$ cat src/rtl/fetch_if.sv
// Fetch-stage bus: instruction memory port plus the decode/execute handshake.
// The master modport is the fetch side, the slave modport is its environment.
interface fetch_if #(
    parameter int ADDR_W = 14
);
    logic              interlock;
    logic              decode_stall;
    logic              redirect;
    logic [ADDR_W-1:0] redirect_pc;
    logic              imem_en;
    logic [ADDR_W-1:0] imem_addr;
    logic [63:0]       imem_rdata;
    logic [63:0]       inst;
    logic [ADDR_W-1:0] inst_pc;

    modport master (
        input  interlock, decode_stall, redirect, redirect_pc, imem_rdata,
        output imem_en, imem_addr, inst, inst_pc
    );

    modport slave (
        output interlock, decode_stall, redirect, redirect_pc, imem_rdata,
        input  imem_en, imem_addr, inst, inst_pc
    );
endinterface

$ cat src/rtl/fetch.sv
// Instruction fetch for the 2-wide core: owns the PC, drives a 1-cycle imem,
// and hands 64-bit bundles to decode through a skid buffer and output register.
module fetch #(
    parameter int                ADDR_W   = 14,
    parameter logic [ADDR_W-1:0] RESET_PC = '0
) (
    input  logic  clk,
    input  logic  rstn,
    fetch_if.master bus
);
    localparam logic [63:0] NOP = 64'hE000_0000_E000_0000;

    logic [ADDR_W-1:0] pc_q, pc_d;
    logic              rd_valid_q, rd_valid_d;
    logic [ADDR_W-1:0] rd_pc_q, rd_pc_d;
    logic [63:0]       skid_q, skid_d;
    logic [ADDR_W-1:0] skid_pc_q, skid_pc_d;
    logic              skid_valid_q, skid_valid_d;
    logic [63:0]       inst_q, inst_d;
    logic [ADDR_W-1:0] inst_pc_q, inst_pc_d;

    logic advance;
    logic req;

    assign advance = ~bus.interlock & ~bus.decode_stall;

    // Only request when the returning data is guaranteed a slot next cycle.
    assign req = ~bus.redirect &
                 (advance ? ~(skid_valid_q & rd_valid_q)
                          : (~skid_valid_q & ~rd_valid_q));

    assign bus.imem_en   = req;
    assign bus.imem_addr = pc_q;
    assign bus.inst      = inst_q;
    assign bus.inst_pc   = inst_pc_q;

    always_comb begin
        pc_d         = pc_q;
        rd_valid_d   = 1'b0;
        rd_pc_d      = rd_pc_q;
        skid_d       = skid_q;
        skid_pc_d    = skid_pc_q;
        skid_valid_d = skid_valid_q;
        inst_d       = inst_q;
        inst_pc_d    = inst_pc_q;

        if (bus.redirect) begin
            pc_d         = bus.redirect_pc;
            skid_valid_d = 1'b0;
            inst_d       = NOP;
            inst_pc_d    = '0;
        end else begin
            if (req) begin
                pc_d       = pc_q + ADDR_W'(1);
                rd_valid_d = 1'b1;
                rd_pc_d    = pc_q;
            end

            if (advance) begin
                // Oldest bundle first: skid, then the read just returning.
                if (skid_valid_q) begin
                    inst_d    = skid_q;
                    inst_pc_d = skid_pc_q;
                    if (rd_valid_q) begin
                        skid_d       = bus.imem_rdata;
                        skid_pc_d    = rd_pc_q;
                        skid_valid_d = 1'b1;
                    end else begin
                        skid_valid_d = 1'b0;
                    end
                end else if (rd_valid_q) begin
                    inst_d       = bus.imem_rdata;
                    inst_pc_d    = rd_pc_q;
                    skid_valid_d = 1'b0;
                end else begin
                    inst_d       = NOP;
                    inst_pc_d    = '0;
                    skid_valid_d = 1'b0;
                end
            end else if (rd_valid_q) begin
                skid_d       = bus.imem_rdata;
                skid_pc_d    = rd_pc_q;
                skid_valid_d = 1'b1;
            end
        end
    end

    always_ff @(posedge clk or negedge rstn) begin
        if (!rstn) begin
            pc_q         <= RESET_PC;
            rd_valid_q   <= 1'b0;
            rd_pc_q      <= '0;
            skid_q       <= '0;
            skid_pc_q    <= '0;
            skid_valid_q <= 1'b0;
            inst_q       <= NOP;
            inst_pc_q    <= '0;
        end else begin
            pc_q         <= pc_d;
            rd_valid_q   <= rd_valid_d;
            rd_pc_q      <= rd_pc_d;
            skid_q       <= skid_d;
            skid_pc_q    <= skid_pc_d;
            skid_valid_q <= skid_valid_d;
            inst_q       <= inst_d;
            inst_pc_q    <= inst_pc_d;
        end
    end
endmodule

$ cat src/flat_wrapper.sv
// flat-port wrapper written by rule: the top's interface ports become plain ports
module fetch_flat 
#(
    parameter int                ADDR_W   = 14,
    parameter logic [ADDR_W-1:0] RESET_PC = '0
)
  (clk, rstn, bus_interlock, bus_decode_stall, bus_redirect, bus_redirect_pc, bus_imem_rdata, bus_imem_en, bus_imem_addr, bus_inst, bus_inst_pc);
  fetch_if #(.ADDR_W(ADDR_W)) bus_i ();
  input  logic clk;
  input  logic rstn;
  input wire logic [$bits(bus_i.interlock)-1:0] bus_interlock;
  input wire logic [$bits(bus_i.decode_stall)-1:0] bus_decode_stall;
  input wire logic [$bits(bus_i.redirect)-1:0] bus_redirect;
  input wire logic [$bits(bus_i.redirect_pc)-1:0] bus_redirect_pc;
  input wire logic [$bits(bus_i.imem_rdata)-1:0] bus_imem_rdata;
  output wire logic [$bits(bus_i.imem_en)-1:0] bus_imem_en;
  output wire logic [$bits(bus_i.imem_addr)-1:0] bus_imem_addr;
  output wire logic [$bits(bus_i.inst)-1:0] bus_inst;
  output wire logic [$bits(bus_i.inst_pc)-1:0] bus_inst_pc;
  assign bus_i.interlock = bus_interlock;
  assign bus_i.decode_stall = bus_decode_stall;
  assign bus_i.redirect = bus_redirect;
  assign bus_i.redirect_pc = bus_redirect_pc;
  assign bus_i.imem_rdata = bus_imem_rdata;
  assign bus_imem_en = bus_i.imem_en;
  assign bus_imem_addr = bus_i.imem_addr;
  assign bus_inst = bus_i.inst;
  assign bus_inst_pc = bus_i.inst_pc;
  fetch #(.ADDR_W(ADDR_W), .RESET_PC(RESET_PC)) u_core (.clk(clk), .rstn(rstn), .bus(bus_i));
endmodule
$ cat config.mk
export PLATFORM = ihp-sg13g2
export DESIGN_NAME = fetch_flat
export DESIGN_NICKNAME = d
export VERILOG_FILES = /design/src/rtl/fetch_if.sv /design/src/rtl/fetch.sv /design/src/flat_wrapper.sv
export SDC_FILE = /design/constraint.sdc
export NUM_CORES = 1
export LEC_CHECK = 0
export BUFFER_PORTS_ARGS = -buffer_cell sg13g2_buf_2
export CAP_MARGIN = 15
export CORE_MARGIN = 20
export CORE_UTILIZATION = 50
export DETAILED_ROUTE_END_ITERATION = 7
export HOLD_SLACK_MARGIN = 0.08
export PLACE_DENSITY = 0.75
export SKIP_CTS_REPAIR_TIMING = 1
export SLEW_MARGIN = 20
export SYNTH_ARGS = -nofsm -noshare
export SYNTH_HDL_FRONTEND = slang
export SYNTH_SLANG_ARGS = --single-unit
$ cat constraint.sdc
create_clock -name clk -period 2.2 [get_ports clk]
set_input_delay 0.22 -clock clk [delete_from_list [all_inputs] [get_ports clk]]
set_output_delay 0.22 -clock clk [all_outputs]
set_load 0.1 [all_outputs]
Yosys cells after proc, flatten, opt, wreduce, memory -nomap -nowiden
Index checks and enable logic that the tools add are counted.
Word-level totals
  output and inout port bits: 93
  register bits: 186
  logic and storage cells: 49
Operators by class
  add/sub/neg operators: 1
  muxes and demuxes: 24
  bitwise gates (word level): 10
  equal/unequal tests: 1
  reduce and logical (&&, ||, !) cells: 5
Operators with widths (count)
  $mux 64: 7
  $mux 14: 9
  $add 14x1->14 const B: 1
  $mux 1: 8
  $not 1->1: 6
  $and 1x1->1: 4
  $reduce_and 2->1: 2
  $reduce_bool 2->1: 2
  $reduce_bool 3->1: 1
  $ne 2x1->1 const B: 1

Logic depth before layout (Yosys ltp)
Gate-level depths: netlist of the first run.
  depth in word-level cells: 6
  depth in mapped cells: 8

Worst setup path before layout of the first run
OpenSTA, ideal clock, no wires.
  path type: register -> register
  from: register u_core.pc_q[1], in the netlist u_core.bus.imem_addr[1]
  to: register u_core.pc_q[10], in the netlist u_core.bus.imem_addr[10]
  cell stages (with the launch flop): 7
  setup slack: 0.829 ns
  data arrival time: 1.251 ns
  clock period less this slack: 1.371 ns
  path through: dfrbpq_1 buf_2 and4_1 buf_2 nand4_1 or4_1 nand3_1
On the way
  longest elaborated chain between the ends: 3
RTL lines
  start, declared: RTL line fetch.sv:13  | logic [ADDR_W-1:0] pc_q, pc_d;
  start signal, assigned: RTL line fetch.sv:99  | pc_q <= pc_d;
  $add 14x1->14: RTL line fetch.sv:54  | pc_d = pc_q + ADDR_W'(1);
  $mux 14: RTL line fetch.sv:53  | if (req) begin
  $mux 14: RTL line fetch.sv:47  | if (bus.redirect) begin
Every way passes these cells. The select of a mux whose other input is x is not followed.
A chain may end at the register's enable or synchronous reset.

Final worst setup path of the first run
  from: register u_core.skid_valid_q
  to: output bus_imem_en
On the way
  longest elaborated chain between the ends: 4
  elaborated cells between the ends (all ways): 6
  those cells by class: 1 x mux; 5 x bitwise
RTL lines
  start, declared: RTL line fetch.sv:18  | logic skid_valid_q, skid_valid_d;
  start signal, assigned: RTL line fetch.sv:104  | skid_valid_q <= skid_valid_d;
  $not 1->1 / $and 1x1->1 (equally long branches): RTL line fetch.sv:30, fetch.sv:29
  $and 1x1->1 / $not 1->1 (equally long branches): RTL line fetch.sv:30, fetch.sv:29
  $mux 1 *: RTL line fetch.sv:29  | (advance ? ~(skid_valid_q & rd_valid_q)
  $and 1x1->1 *: RTL line fetch.sv:28  | assign req = ~bus.redirect &
  end, declared: RTL line flat_wrapper.sv:16  | output wire logic [$bits(bus_i.imem_en)-1:0] bus_imem_en;
Mark *: on every way between the ends. The rest lies on a longest branch, timed or not.

==> out/results.env, run 1 <==
STATUS='complete, but fails checks'
FAILING_CHECKS='max-fanout violations'
PATH_CLASS='reg -> out'
MAX_SLEW.WORST_PIN.SLEW_NS=0.326
GLOBALPLACE.CONGESTION=0.558
PLACED_INSTS=1010
SYNTH-SEQ-AREA-SHARE_PCT=58.3
FINAL_DESIGN_AREA_NO_FILL_MM2=0.0204
REG2REG_SETUP_SLACK_NS=0.65
FILLER_CELLS_INSERTED=1394
NETLIST.TOP_CELL.BY_AREA='dfrbpq_1'
DRC=0
ENDPOINT_CLASS_OF_THE_CRITICAL_PATH='primary output'
CP.ARRIVAL_NS=1.51
Y_DIMENSION_OF_THE_DIE_UM=217
VIA_DENSITY_PER_INSTANCE=6.26
PORTBUFS=175
LAYOUT.NETS=1224
ROUTE.METAL3.WL_UM=14200
CLOCK_LATENCY_NS=0.37
SYNTH.DISTINCT_CELLS=26
SYNTHMUXAREASHARE_PCT=10.6
HTREE_LEVELS=5
LAYOUT.CELLS.NON_FILLER=1145
SYNTH_FLOP_CELL='dfrbpq_1'
DRV.MAX_CAP_VIOLATION_COUNT=0
SYNTH.AREA.TOP_CELLS='dfrbpq_1 (58%), mux2_1 (11%), a221oi_1 (7.2%), nor2b_1 (4.8%), nor3_1 (4.6%)'
PIN_COUNT_OF_THE_BIGGEST_NET_ENTERING_GLOBAL_ROUTING=17
PATH_MAX_FANOUT=8
CTS_INSERTED_BUFFERS=49
CTS_ROOT_BUF='buf_8'
MAXSLEWVIOLCOUNT=0
GRT_FIRST_PASS_WIRELENGTH_UM=49600
METAL4_WIRE_LENGTH_UM=1210
DRT-WIRELENGTH-PER-CELL_UM=29.0
YS_WARN_COUNT=1
YOSYS.AREA_SHARE.XOR_XNOR_PCT=0.0928
DRT-METAL2-WL_UM=17800
CTS_MAX_PATH_BUFFERS=3
GRT_SETUP_UNREPAIRED='no'
PLACEMENT_ROWS=46
CP-START-KIND='register'
ANTENNA_VIOLATING_NETS_POST_ROUTE=0
COMPLEX_GATE_FRACTION_OF_THE_SYNTHESIZED_AREA_PCT=8.49
GLOBALROUTE.TOTALOVERFLOW=0
GRT_ANTENNA_BEFORE_REPAIR=0
POWERDENSITY_mW_PER_MM2=506
DIEAREA_MM2=0.0470
SYN_AREA_PER_CELL_UM2=20.0
TOTAL_SETUP_VIOLATIONS_REPORTED_AT_THE_END_OF_THE_FLOW=0
TIMING.CLOCK.SKEW_NS=0.00380
DETAILROUTE.VIA_COUNT=7166
NETLIST.AREA_LEADER.SHARE_PCT=58.3
GRT_PASS1_VIAS=7244
START_UTIL_PCT=50.9
GRT.TOTAL_USAGE_PCT=8.99
DESIGN.CORE.AREA_MM2=0.0307
MULTIINPUTGATEAREA_MM2=0.00572
SYNTH_SEQ_CELLS=186
N_TAP_CELL=0
SYNTHESIZED_AREA_FRACTION_OCCUPIED_BY_AND_OR_NAND_NOR_CELLS_PCT=17.5
WORSTREGTOREGCELLS=7
ANT_DIODES=0
WORSTPATHCELLLIST='buf_1 -> inv_1 -> a21oi_1 -> nor2_2 -> buf_2'
FIN_CRIT_SH_PCT=78.4
PLACE_AREA_MM2=0.0175
DETAILEDROUTE.FIRSTPASSITERATIONCOUNT=5
WORSTREG2REGSTART='u_core.rd_valid_q'
SLEW_HEADROOM_PCT=87.0
MAPPEDNETLISTAREA_MM2=0.0156
VDD_IR_DROP_MAX_mV=10.9
ROUTED_WL_UM=33200
CLK_PIN_SLEW_WORST_PATHS_NS=0.03
P_LEAK_nW=823
WORSTREG2REGEND='u_core.bus.inst[21]'
DP_HPWL_UM=24700
CPPEAKSTAGEDELAY_NS=0.27
SYN_TO_FINAL_GROWTH_PCT=30.1
PINS_OVER_THEIR_FANOUT_LIMIT=1
DIE_WIDTH_UM=217
SEQUENTIAL_CELL_AREA_MM2=0.00911
CRITICAL_PATH_REQUIRED_NS=1.98
SETUP-TNS-FINAL_NS=0
NETLIST_INSTANCES=781
NUMBER_OF_SINKS_ON_THE_CLOCK_NET=186
WORSTHOLDPATHTYPE='in -> async'
FIN_CRIT_NS=1.73
SYNTH_NETS=864
FMAX_GHz=0.580
HOLD_VIOL_FINAL=0
IO_PINS=176
CRITICAL_PATH.SLOWEST_CELL='a21oi_1'
LAYOUT-DRIVE-GT1-SHARE_PCT=20.5
CTS_TREE='done'
DRT_ITER0_DRC=350
LARGEST_FAMILY_OF_LOGIC_CELLS_BY_SYNTHESIZED_AREA='simple AND/OR/NAND/NOR gates'
## synthesized netlist by cell type (all sizes together), types with 2 or more instances
cell type / n
dfrbpq: 186
mux2: 91
nor2: 88
nor2b: 83
nor3: 81
a221oi: 78
buf: 77
nand3: 18
inv: 17
o21ai: 17
nand2: 15
or4: 12
nand4: 5
and4: 3
a21oi: 2
and2: 2
or2: 2
## final cells by class
class	instances	share of cell area (%)
Clock inverter	6	0.160
Clock buffer	49	7.39
Inverter	17	0.455
Multi-Input combinational cell	501	28.1
Timing Repair Buffer	386	19.1
Sequential cell	186	44.8
## worst max-delay path, delay by kind of cell, from the launching register on
kind	cells	cell delay (ns)
compound gates	1	0.27
buf+inv	3	0.49
simple gates	1	0.16
flops	1	0.21
## where the power goes
| part | switching [mW] | total, mW | internal (mW) |
|---|---|---|---|
| combinational | 0.858 | 1.47 | 0.615 |
| sequential | 0.250 | 5.62 | 5.37 |
| clock | 1.04 | 3.20 | 2.16 |
| total | 2.15 | 10.3 | 8.14 |
## worst max-delay path by stage
| stage | startpoint | end | cells past startpoint |
|---|---|---|---|
| 2_1_floorplan | u_core.bus.imem_addr[1] | u_core.bus.imem_addr[10] | 6 |
| 3_3_place_gp | bus_interlock | u_core.skid_q[13] | 6 |
| 3_5_place_dp | bus_interlock | u_core.rd_pc_q[8] | 7 |
| 4_1_cts | u_core.skid_valid_q | bus_imem_en | 5 |
| 5_1_grt | u_core.skid_valid_q | bus_imem_en | 5 |
| 6_report | u_core.skid_valid_q | bus_imem_en | 5 |
## through the flow
step / power, mW / setup WS, ns / hold slack [ns] / util (%)
after floorplan: 6.62 / 0.829 / 0.263 / -
after global placement: 6.99 / 0.673 / 0.272 / 57.0
after detailed placement: 7.03 / 0.642 / 0.277 / 57.0
after CTS: 10.2 / 0.445 / 0.00690 / 62.0
after global routing: 10.6 / 0.296 / 0.125 / 66.3
final: 10.3 / 0.474 / 0.141 / 66.3
## sequential cells by signal, indices dropped and copies added (netlist names)
register / count
u_core.bus.imem_addr: 14
u_core.bus.inst: 64
u_core.bus.inst_pc: 14
u_core.rd_pc_q: 14
u_core.rd_valid_q: 1
u_core.skid_pc_q: 14
u_core.skid_q: 64
u_core.skid_valid_q: 1
## layout by cell type (no fill, tap or decap), types with 17 or more instances in the layout
master         netlist  routed
nor2_1              87      87
nand3_1             18      18
o21ai_1             17      17
mux2_1              91      91
inv_1               17      23
buf_2               22     181
a221oi_1            78      78
dfrbpq_1           186     186
dlygate4sd3_1        0      80
buf_1               43     122
nor3_1              80      80
buf_8                3      34
nor2b_1             83      83
## kinds of logic after synthesis
group                  Yosys count
AO/OA/AOI/OAI                   99
flip-flops                     186
XOR/XNOR                         1
buffers and inverters           94
AND/OR/NAND/NOR                310
multiplexers                    91
## per-layer routing
layer	GRT usage (%)	part of all wire (%)	vias to the layer above
Metal1	-	-	3685
Metal2	22.4	54	3315
Metal3	14.1	43	164
Metal4	0.374	3.6	2
Metal5	0	0.021	-
No activity file was read; power rests on OpenSTA's default activity.
==> run 2: changes to the inputs <==
--- a/config.mk
+++ b/config.mk
@@ -11,7 +11,7 @@
 export CORE_UTILIZATION = 50
 export DETAILED_ROUTE_END_ITERATION = 7
 export HOLD_SLACK_MARGIN = 0.08
-export PLACE_DENSITY = 0.75
+export PLACE_DENSITY = 0.78
 export SKIP_CTS_REPAIR_TIMING = 1
 export SLEW_MARGIN = 20
 export SYNTH_ARGS = -nofsm -noshare
==> constraint.sdc (replaced) <==
create_clock -name clk -period 1.5 [get_ports clk]
set_input_delay 0.15 -clock clk [delete_from_list [all_inputs] [get_ports clk]]
set_output_delay 0.15 -clock clk [all_outputs]
set_load 0.1 [all_outputs]
==> run 2 against run 1 <==
The flow still finishes with violations (max-fanout violations); register-to-register slack got worse by 0.43 ns; clock-buffer cell count did not move; clock skew rose by 0.0028 ns; largest cell class unchanged; highest routed layer is now Metal4.
==> out/results.env, run 2 (synthesis results as in run 1) <==
LAYOUT.NETS=1245  # was 1224
DRC=0  # unchanged
LAYOUT_COMMON_CELLS='buf_2 (188), dfrbpq_1 (185), buf_1 (134)'  # was dfrbpq_1 (186), buf_2 (181), buf_1 (122)
ROUTED_WL_UM=33300  # was 33200 µm
DRT_ITER0_DRC=365  # was 350
GRT_ANTENNA_BEFORE_REPAIR=0  # unchanged
DIE_WIDTH_UM=217  # unchanged
STATUS='complete, but fails checks'  # unchanged
VIA_DENSITY_PER_INSTANCE=6.17  # was 6.26
P_LEAK_nW=817  # was 823 nW
DIEAREA_MM2=0.0470  # unchanged
SYN_TO_FINAL_GROWTH_PCT=31.6  # was 30.1%
HOLD_VIOL_FINAL=0  # unchanged
CP.ARRIVAL_NS=1.18  # was 1.51 ns
MOSTFREQUENTLAYOUTCELL='buf_2'  # was dfrbpq_1
CTS_ROOT_BUF='buf_8'  # unchanged
TOTAL_SETUP_VIOLATIONS_REPORTED_AT_THE_END_OF_THE_FLOW=0  # unchanged
CRITICAL_PATH.SLOWEST_CELL='dfrbpq_2'  # was a21oi_1
PATH_CLASS='reg -> out'  # unchanged
PINS_OVER_THEIR_FANOUT_LIMIT=1  # unchanged
POWERDENSITY_mW_PER_MM2=735  # was 506 mW/mm²
LAYOUT-DRIVE-GT1-SHARE_PCT=21.2  # was 20.5%
FMAX_GHz=0.754
CP-START-KIND='register'  # unchanged
CTS_MAX_PATH_BUFFERS=3  # unchanged
GLOBALROUTE.TOTALOVERFLOW=0  # unchanged
FAILING_CHECKS='max-fanout violations'  # unchanged
WHS_PATH_DEPTH=3
FIN_CRIT_SH_PCT=88.4
DRT-WIRELENGTH-PER-CELL_UM=28.6  # was 29.0 µm
MULTIINPUTGATEAREA_MM2=0.00572  # unchanged
TIMING.CLOCK.SKEW_NS=0.00658  # was 0.00380 ns
CLOCK_LATENCY_NS=0.37  # about the same
CRITPATHLAUNCH='u_core.rd_valid_q'  # was u_core.skid_valid_q
NUMBER_OF_SINKS_ON_THE_CLOCK_NET=186  # unchanged
MAX_SLEW.WORST_PIN.SLEW_NS=0.301  # was 0.326 ns
PATH_MAX_FANOUT=8  # unchanged
GLOBALPLACE.CONGESTION=0.550  # was 0.558
PIN_COUNT_OF_THE_BIGGEST_NET_ENTERING_GLOBAL_ROUTING=17  # unchanged
Y_DIMENSION_OF_THE_DIE_UM=217  # unchanged
HOLD_START='bus_redirect'
FIN_CRIT_NS=1.33
ANTENNA_VIOLATING_NETS_POST_ROUTE=0  # unchanged
VDD_IR_DROP_MAX_mV=14.5  # was 10.9 mV
DESIGN.CORE.AREA_MM2=0.0307  # unchanged
HOLDPATHEND='u_core.bus.inst_pc[13]'
CPPEAKSTAGEDELAY_NS=0.23  # was 0.27 ns
SEQUENTIAL_CELL_AREA_MM2=0.00911  # about the same
PORTBUFS=175  # unchanged
DETAILEDROUTE.FIRSTPASSITERATIONCOUNT=5  # unchanged
CRITICAL_PATH_REQUIRED_NS=1.35  # was 1.98 ns
IO_PINS=176  # unchanged
MAXSLEWVIOLCOUNT=0  # unchanged
GRT_FIRST_PASS_WIRELENGTH_UM=48800  # was 49600 µm
CLK_PIN_SLEW_WORST_PATHS_NS=0.03  # about the same
WORSTREGTOREGCELLS=7  # unchanged
GRT.TOTAL_USAGE_PCT=8.84  # was 8.99%
REG2REG_SETUP_SLACK_NS=0.22  # was 0.65 ns
ENDPOINT_CLASS_OF_THE_CRITICAL_PATH='primary output'  # unchanged
SLEW_HEADROOM_PCT=88.0  # was 87.0%
WORSTPATHCELLLIST='o21ai_1 -> a21oi_1 -> nor2_2 -> buf_16'  # was buf_1 -> inv_1 -> a21oi_1 -> nor2_2 -> buf_2
FINAL.HOLD.WORST_SLACK_NS=0.0831  # was 0.141 ns
DP_HPWL_UM=24500  # was 24700 µm
PLACEMENT_ROWS=46  # unchanged
HTREE_LEVELS=5  # unchanged
DETAILROUTE.VIA_COUNT=7195  # was 7166
CTS_TREE='done'  # unchanged
FINAL_CORE_UTIL_PCT=67.0  # was 66.3%
DRV.MAX_CAP_VIOLATION_COUNT=0  # unchanged
TOTALPOWERFINAL_mW=15.1  # was 10.3 mW
ANT_DIODES=0  # unchanged
GRT_SETUP_UNREPAIRED='no'  # unchanged
WORSTREG2REGEND='u_core.bus.inst[11]'  # was u_core.bus.inst[21]
FINAL_DESIGN_AREA_NO_FILL_MM2=0.0206  # was 0.0204 mm²
WORSTREG2REGSTART='u_core.skid_valid_q'  # was u_core.rd_valid_q
SETUP-TNS-FINAL_NS=0  # unchanged
FILLER_CELLS_INSERTED=1345  # was 1394
GRT_PASS1_VIAS=7149  # was 7244
WORSTHOLDPATHTYPE='in -> reg'  # was in -> async
PLACE_AREA_MM2=0.0178  # was 0.0175 mm²
START_UTIL_PCT=50.9  # unchanged
CTS_INSERTED_BUFFERS=49  # unchanged
N_TAP_CELL=0  # unchanged
==> run 2: where the power goes <==
group          switching (mW)  internal [mW]
registers               0.361           7.87
logic                    1.27          0.930
clock network            1.53           3.18
total                    3.16           12.0
==> run 2: stage by stage <==
stage | instances | setup slack, ns
finish | 1166 | 0.174
floorplan | 781 | 0.129
global placement | 1032 | 0.263
global route | 1166 | 0.0548
CTS | 1088 | 0.0985
detailed placement | 1033 | 0.226
==> run 2: how the worst max path moves through the flow <==
stage                                to  slack (ns)  depth (start not counted)
3_3_place_gp    u_core.bus.imem_addr[2]        0.26                          6
2_1_floorplan  u_core.bus.imem_addr[10]        0.13                          6
6_report                    bus_imem_en        0.17                          4
4_1_cts                     bus_imem_en         0.1                          4
5_1_grt                     bus_imem_en        0.05                          4
3_5_place_dp    u_core.bus.imem_addr[2]        0.23                          6
==> run 2: worst max-delay path: cells and delay by family, from the launching register on <==
kind / cells / cell delay (ns)
DFF: 1 / 0.23
and+or+nand+nor: 1 / 0.20
AOI/OAI and AO/OA: 2 / 0.23
buffers and inverters: 1 / 0.14
==> run 2: final cells by class <==
type	count	area share, %
multi-input cells	501	27.8
clock inverters	6	0.159
flip-flops and latches	186	44.3
inverters	17	0.449
repair buffers	407	20.0
clock buffers	49	7.31
==> run 2: routing by layer <==
metal   track usage (%)  up-vias  wire [µm]
Metal1                -     3725          -
Metal2             23.0     3296      18400
Metal3             13.4      174      13600
Metal4                0        0       1280
Metal5                0        -          0
==> run 3: changes to the inputs <==
--- a/config.mk
+++ b/config.mk
@@ -11,7 +11,7 @@
 export CORE_UTILIZATION = 50
 export DETAILED_ROUTE_END_ITERATION = 7
 export HOLD_SLACK_MARGIN = 0.08
-export PLACE_DENSITY = 0.78
+export PLACE_DENSITY = 0.86
 export SKIP_CTS_REPAIR_TIMING = 1
 export SLEW_MARGIN = 20
 export SYNTH_ARGS = -nofsm -noshare
==> run 3 against run 2 <==
The flow still finishes with violations (max-fanout violations); total power up 0.38%; non-clock buffer count is 6 lower; sequential cell count did not move; worst hold slack improved by 0.037 ns; clock-buffer cell count unchanged; first-iteration DRC count is 49% higher; critical path type is now reg -> reg; global-route usage up 0.25 points; critical path depth is 1 higher; wire length is 4.2% higher; core utilization rose by 0.065 points.
==> out/results.env, run 3 (synthesis results as in run 1) <==
LAYOUT.NETS=1239  # was 1245
LAYOUT_COMMON_CELLS='buf_2 (196), dfrbpq_1 (186), buf_1 (117)'  # was buf_2 (188), dfrbpq_1 (185), buf_1 (134)
FAILING_CHECKS='max-fanout violations'  # unchanged
DRV.MAX_CAP_VIOLATION_COUNT=0  # unchanged
MAXSLEWVIOLCOUNT=0  # unchanged
CLOCK_LATENCY_NS=0.38  # was 0.37 ns
GRT_FIRST_PASS_WIRELENGTH_UM=49900  # was 48800 µm
PINS_OVER_THEIR_FANOUT_LIMIT=1  # unchanged
TOTAL_SETUP_VIOLATIONS_REPORTED_AT_THE_END_OF_THE_FLOW=0  # unchanged
CRITICAL_PATH_REQUIRED_NS=1.71  # was 1.35 ns
PORTBUFS=175  # unchanged
GRT_ANTENNA_BEFORE_REPAIR=0  # unchanged
CTS_INSERTED_BUFFERS=49  # unchanged
PATH_CLASS='reg -> reg'  # was reg -> out
CLK_PIN_SLEW_WORST_PATHS_NS=0.03  # about the same
HTREE_LEVELS=5  # unchanged
FIN_CRIT_NS=1.38  # was 1.33 ns
GRT_PASS1_VIAS=7150  # was 7149
CP.ARRIVAL_NS=1.59  # was 1.18 ns
MULTIINPUTGATEAREA_MM2=0.00572  # unchanged
FMAX_GHz=0.725  # was 0.754 GHz
P_LEAK_nW=819  # was 817 nW
ENDPOINT_CLASS_OF_THE_CRITICAL_PATH='register'  # was primary output
PIN_COUNT_OF_THE_BIGGEST_NET_ENTERING_GLOBAL_ROUTING=17  # unchanged
NUMBER_OF_SINKS_ON_THE_CLOCK_NET=186  # unchanged
GRT.TOTAL_USAGE_PCT=9.09  # was 8.84%
ANT_DIODES=0  # unchanged
CTS_ROOT_BUF='buf_8'  # unchanged
ANTENNA_VIOLATING_NETS_POST_ROUTE=0  # unchanged
GLOBALROUTE.TOTALOVERFLOW=0  # unchanged
PLACE_AREA_MM2=0.0178  # about the same
DETAILEDROUTE.FIRSTPASSITERATIONCOUNT=4  # was 5
GLOBALPLACE.CONGESTION=0.556  # was 0.550
N_TAP_CELL=0  # unchanged
HOLD_VIOL_FINAL=0  # unchanged
DRT-WIRELENGTH-PER-CELL_UM=29.9  # was 28.6 µm
MAX_SLEW.WORST_PIN.SLEW_NS=0.355  # was 0.301 ns
PATH_MAX_FANOUT=8  # unchanged
VIA_DENSITY_PER_INSTANCE=6.34  # was 6.17
FIN_CRIT_SH_PCT=91.9  # was 88.4%
SETUP-TNS-FINAL_NS=0  # unchanged
DP_HPWL_UM=25100  # was 24500 µm
PLACEMENT_ROWS=46  # unchanged
STATUS='complete, but fails checks'  # unchanged
SYN_TO_FINAL_GROWTH_PCT=31.7  # was 31.6%
DRT_ITER0_DRC=543  # was 365
DETAILROUTE.VIA_COUNT=7358  # was 7195
MOSTFREQUENTLAYOUTCELL='buf_2'  # unchanged
LAYOUT-DRIVE-GT1-SHARE_PCT=22.1  # was 21.2%
POWERDENSITY_mW_PER_MM2=737  # was 735 mW/mm²
TIMING.CLOCK.SKEW_NS=0.00948  # was 0.00658 ns
DIE_WIDTH_UM=217  # unchanged
FILLER_CELLS_INSERTED=1331  # was 1345
DIEAREA_MM2=0.0470  # unchanged
IO_PINS=176  # unchanged
CTS_TREE='done'  # unchanged
DESIGN.CORE.AREA_MM2=0.0307  # unchanged
WORSTHOLDPATHTYPE='in -> reg'  # unchanged
START_UTIL_PCT=50.9  # unchanged
SLEW_HEADROOM_PCT=85.8  # was 88.0%
CTS_MAX_PATH_BUFFERS=3  # unchanged
Y_DIMENSION_OF_THE_DIE_UM=217  # unchanged
VDD_IR_DROP_MAX_mV=9.22  # was 14.5 mV
CP-START-KIND='register'  # unchanged
ROUTED_WL_UM=34700  # was 33300 µm
SEQUENTIAL_CELL_AREA_MM2=0.00911  # about the same
DRC=0  # unchanged
FINAL_DESIGN_AREA_NO_FILL_MM2=0.0206  # about the same
## run 3: changes by cell type in the layout (fill, tap and decap cells not counted), sizes merged
cell | previous run | this run
buf | 378 | 371
dlygate4sd3 | 78 | 79
## run 3: worst paths after layout
check / from / endpoint / slack (ns) / cells after the start
max in group asynchronous: rstn / u_core.bus.inst[39] / 0.54 / 4
min: bus_decode_stall / u_core.skid_valid_q / 0.12 / 4
max: u_core.rd_valid_q / u_core.bus.inst[54] / 0.12 / 5
min reg2reg: u_core.skid_q[63] / u_core.skid_q[63] / 0.30 / 2
min in group asynchronous: rstn / u_core.skid_q[32] / 0.43 / 3
max reg2reg: u_core.rd_valid_q / u_core.bus.inst[54] / 0.12 / 5
## run 3: area by class of cell
cell class / count / area share, %
repair buffers: 401 / 20.1
clock inverters: 6 / 0.158
flip-flops and latches: 186 / 44.2
inverters: 17 / 0.449
multi-input cells: 501 / 27.8
clock buffers: 49 / 7.30
## run 3: worst max-delay path, stage by stage (launching register included)
cell      delay (ns)
dfrbpq_1        0.29
buf_1           0.23
buf_1           0.22
buf_1           0.21
a221oi_1        0.12
nor3_1          0.16
## run 3: metal layers
| metal | vias up | global-route usage [%] | wire (µm) |
|---|---|---|---|
| Metal4 | 2 | 0 | 1290 |
| Metal5 | - | 0 | 18 |
| Metal1 | 3711 | - | - |
| Metal2 | 3421 | 23.4 | 18800 |
| Metal3 | 224 | 14.0 | 14600 |
## run 3: per-stage QoR
step	setup WS, ns	utilization [%]	hold WS (ns)	power (mW)	instances
after floorplan	0.129	-	0.247	9.71	781
after global placement	0.247	57.9	0.275	10.3	1026
after detailed placement	0.206	57.9	0.289	10.4	1026
after CTS	0.182	62.9	-0.0737	15.1	1081
after global routing	-0.0175	67.1	0.102	15.7	1160
final	0.121	67.1	0.121	15.2	1160
## run 3: power by group
group | internal, mW | switching [mW] | total (mW)
logic | 0.935 | 1.28 | 2.22
clock network | 3.17 | 1.54 | 4.72
registers | 7.87 | 0.383 | 8.25
total | 12.0 | 3.21 | 15.2
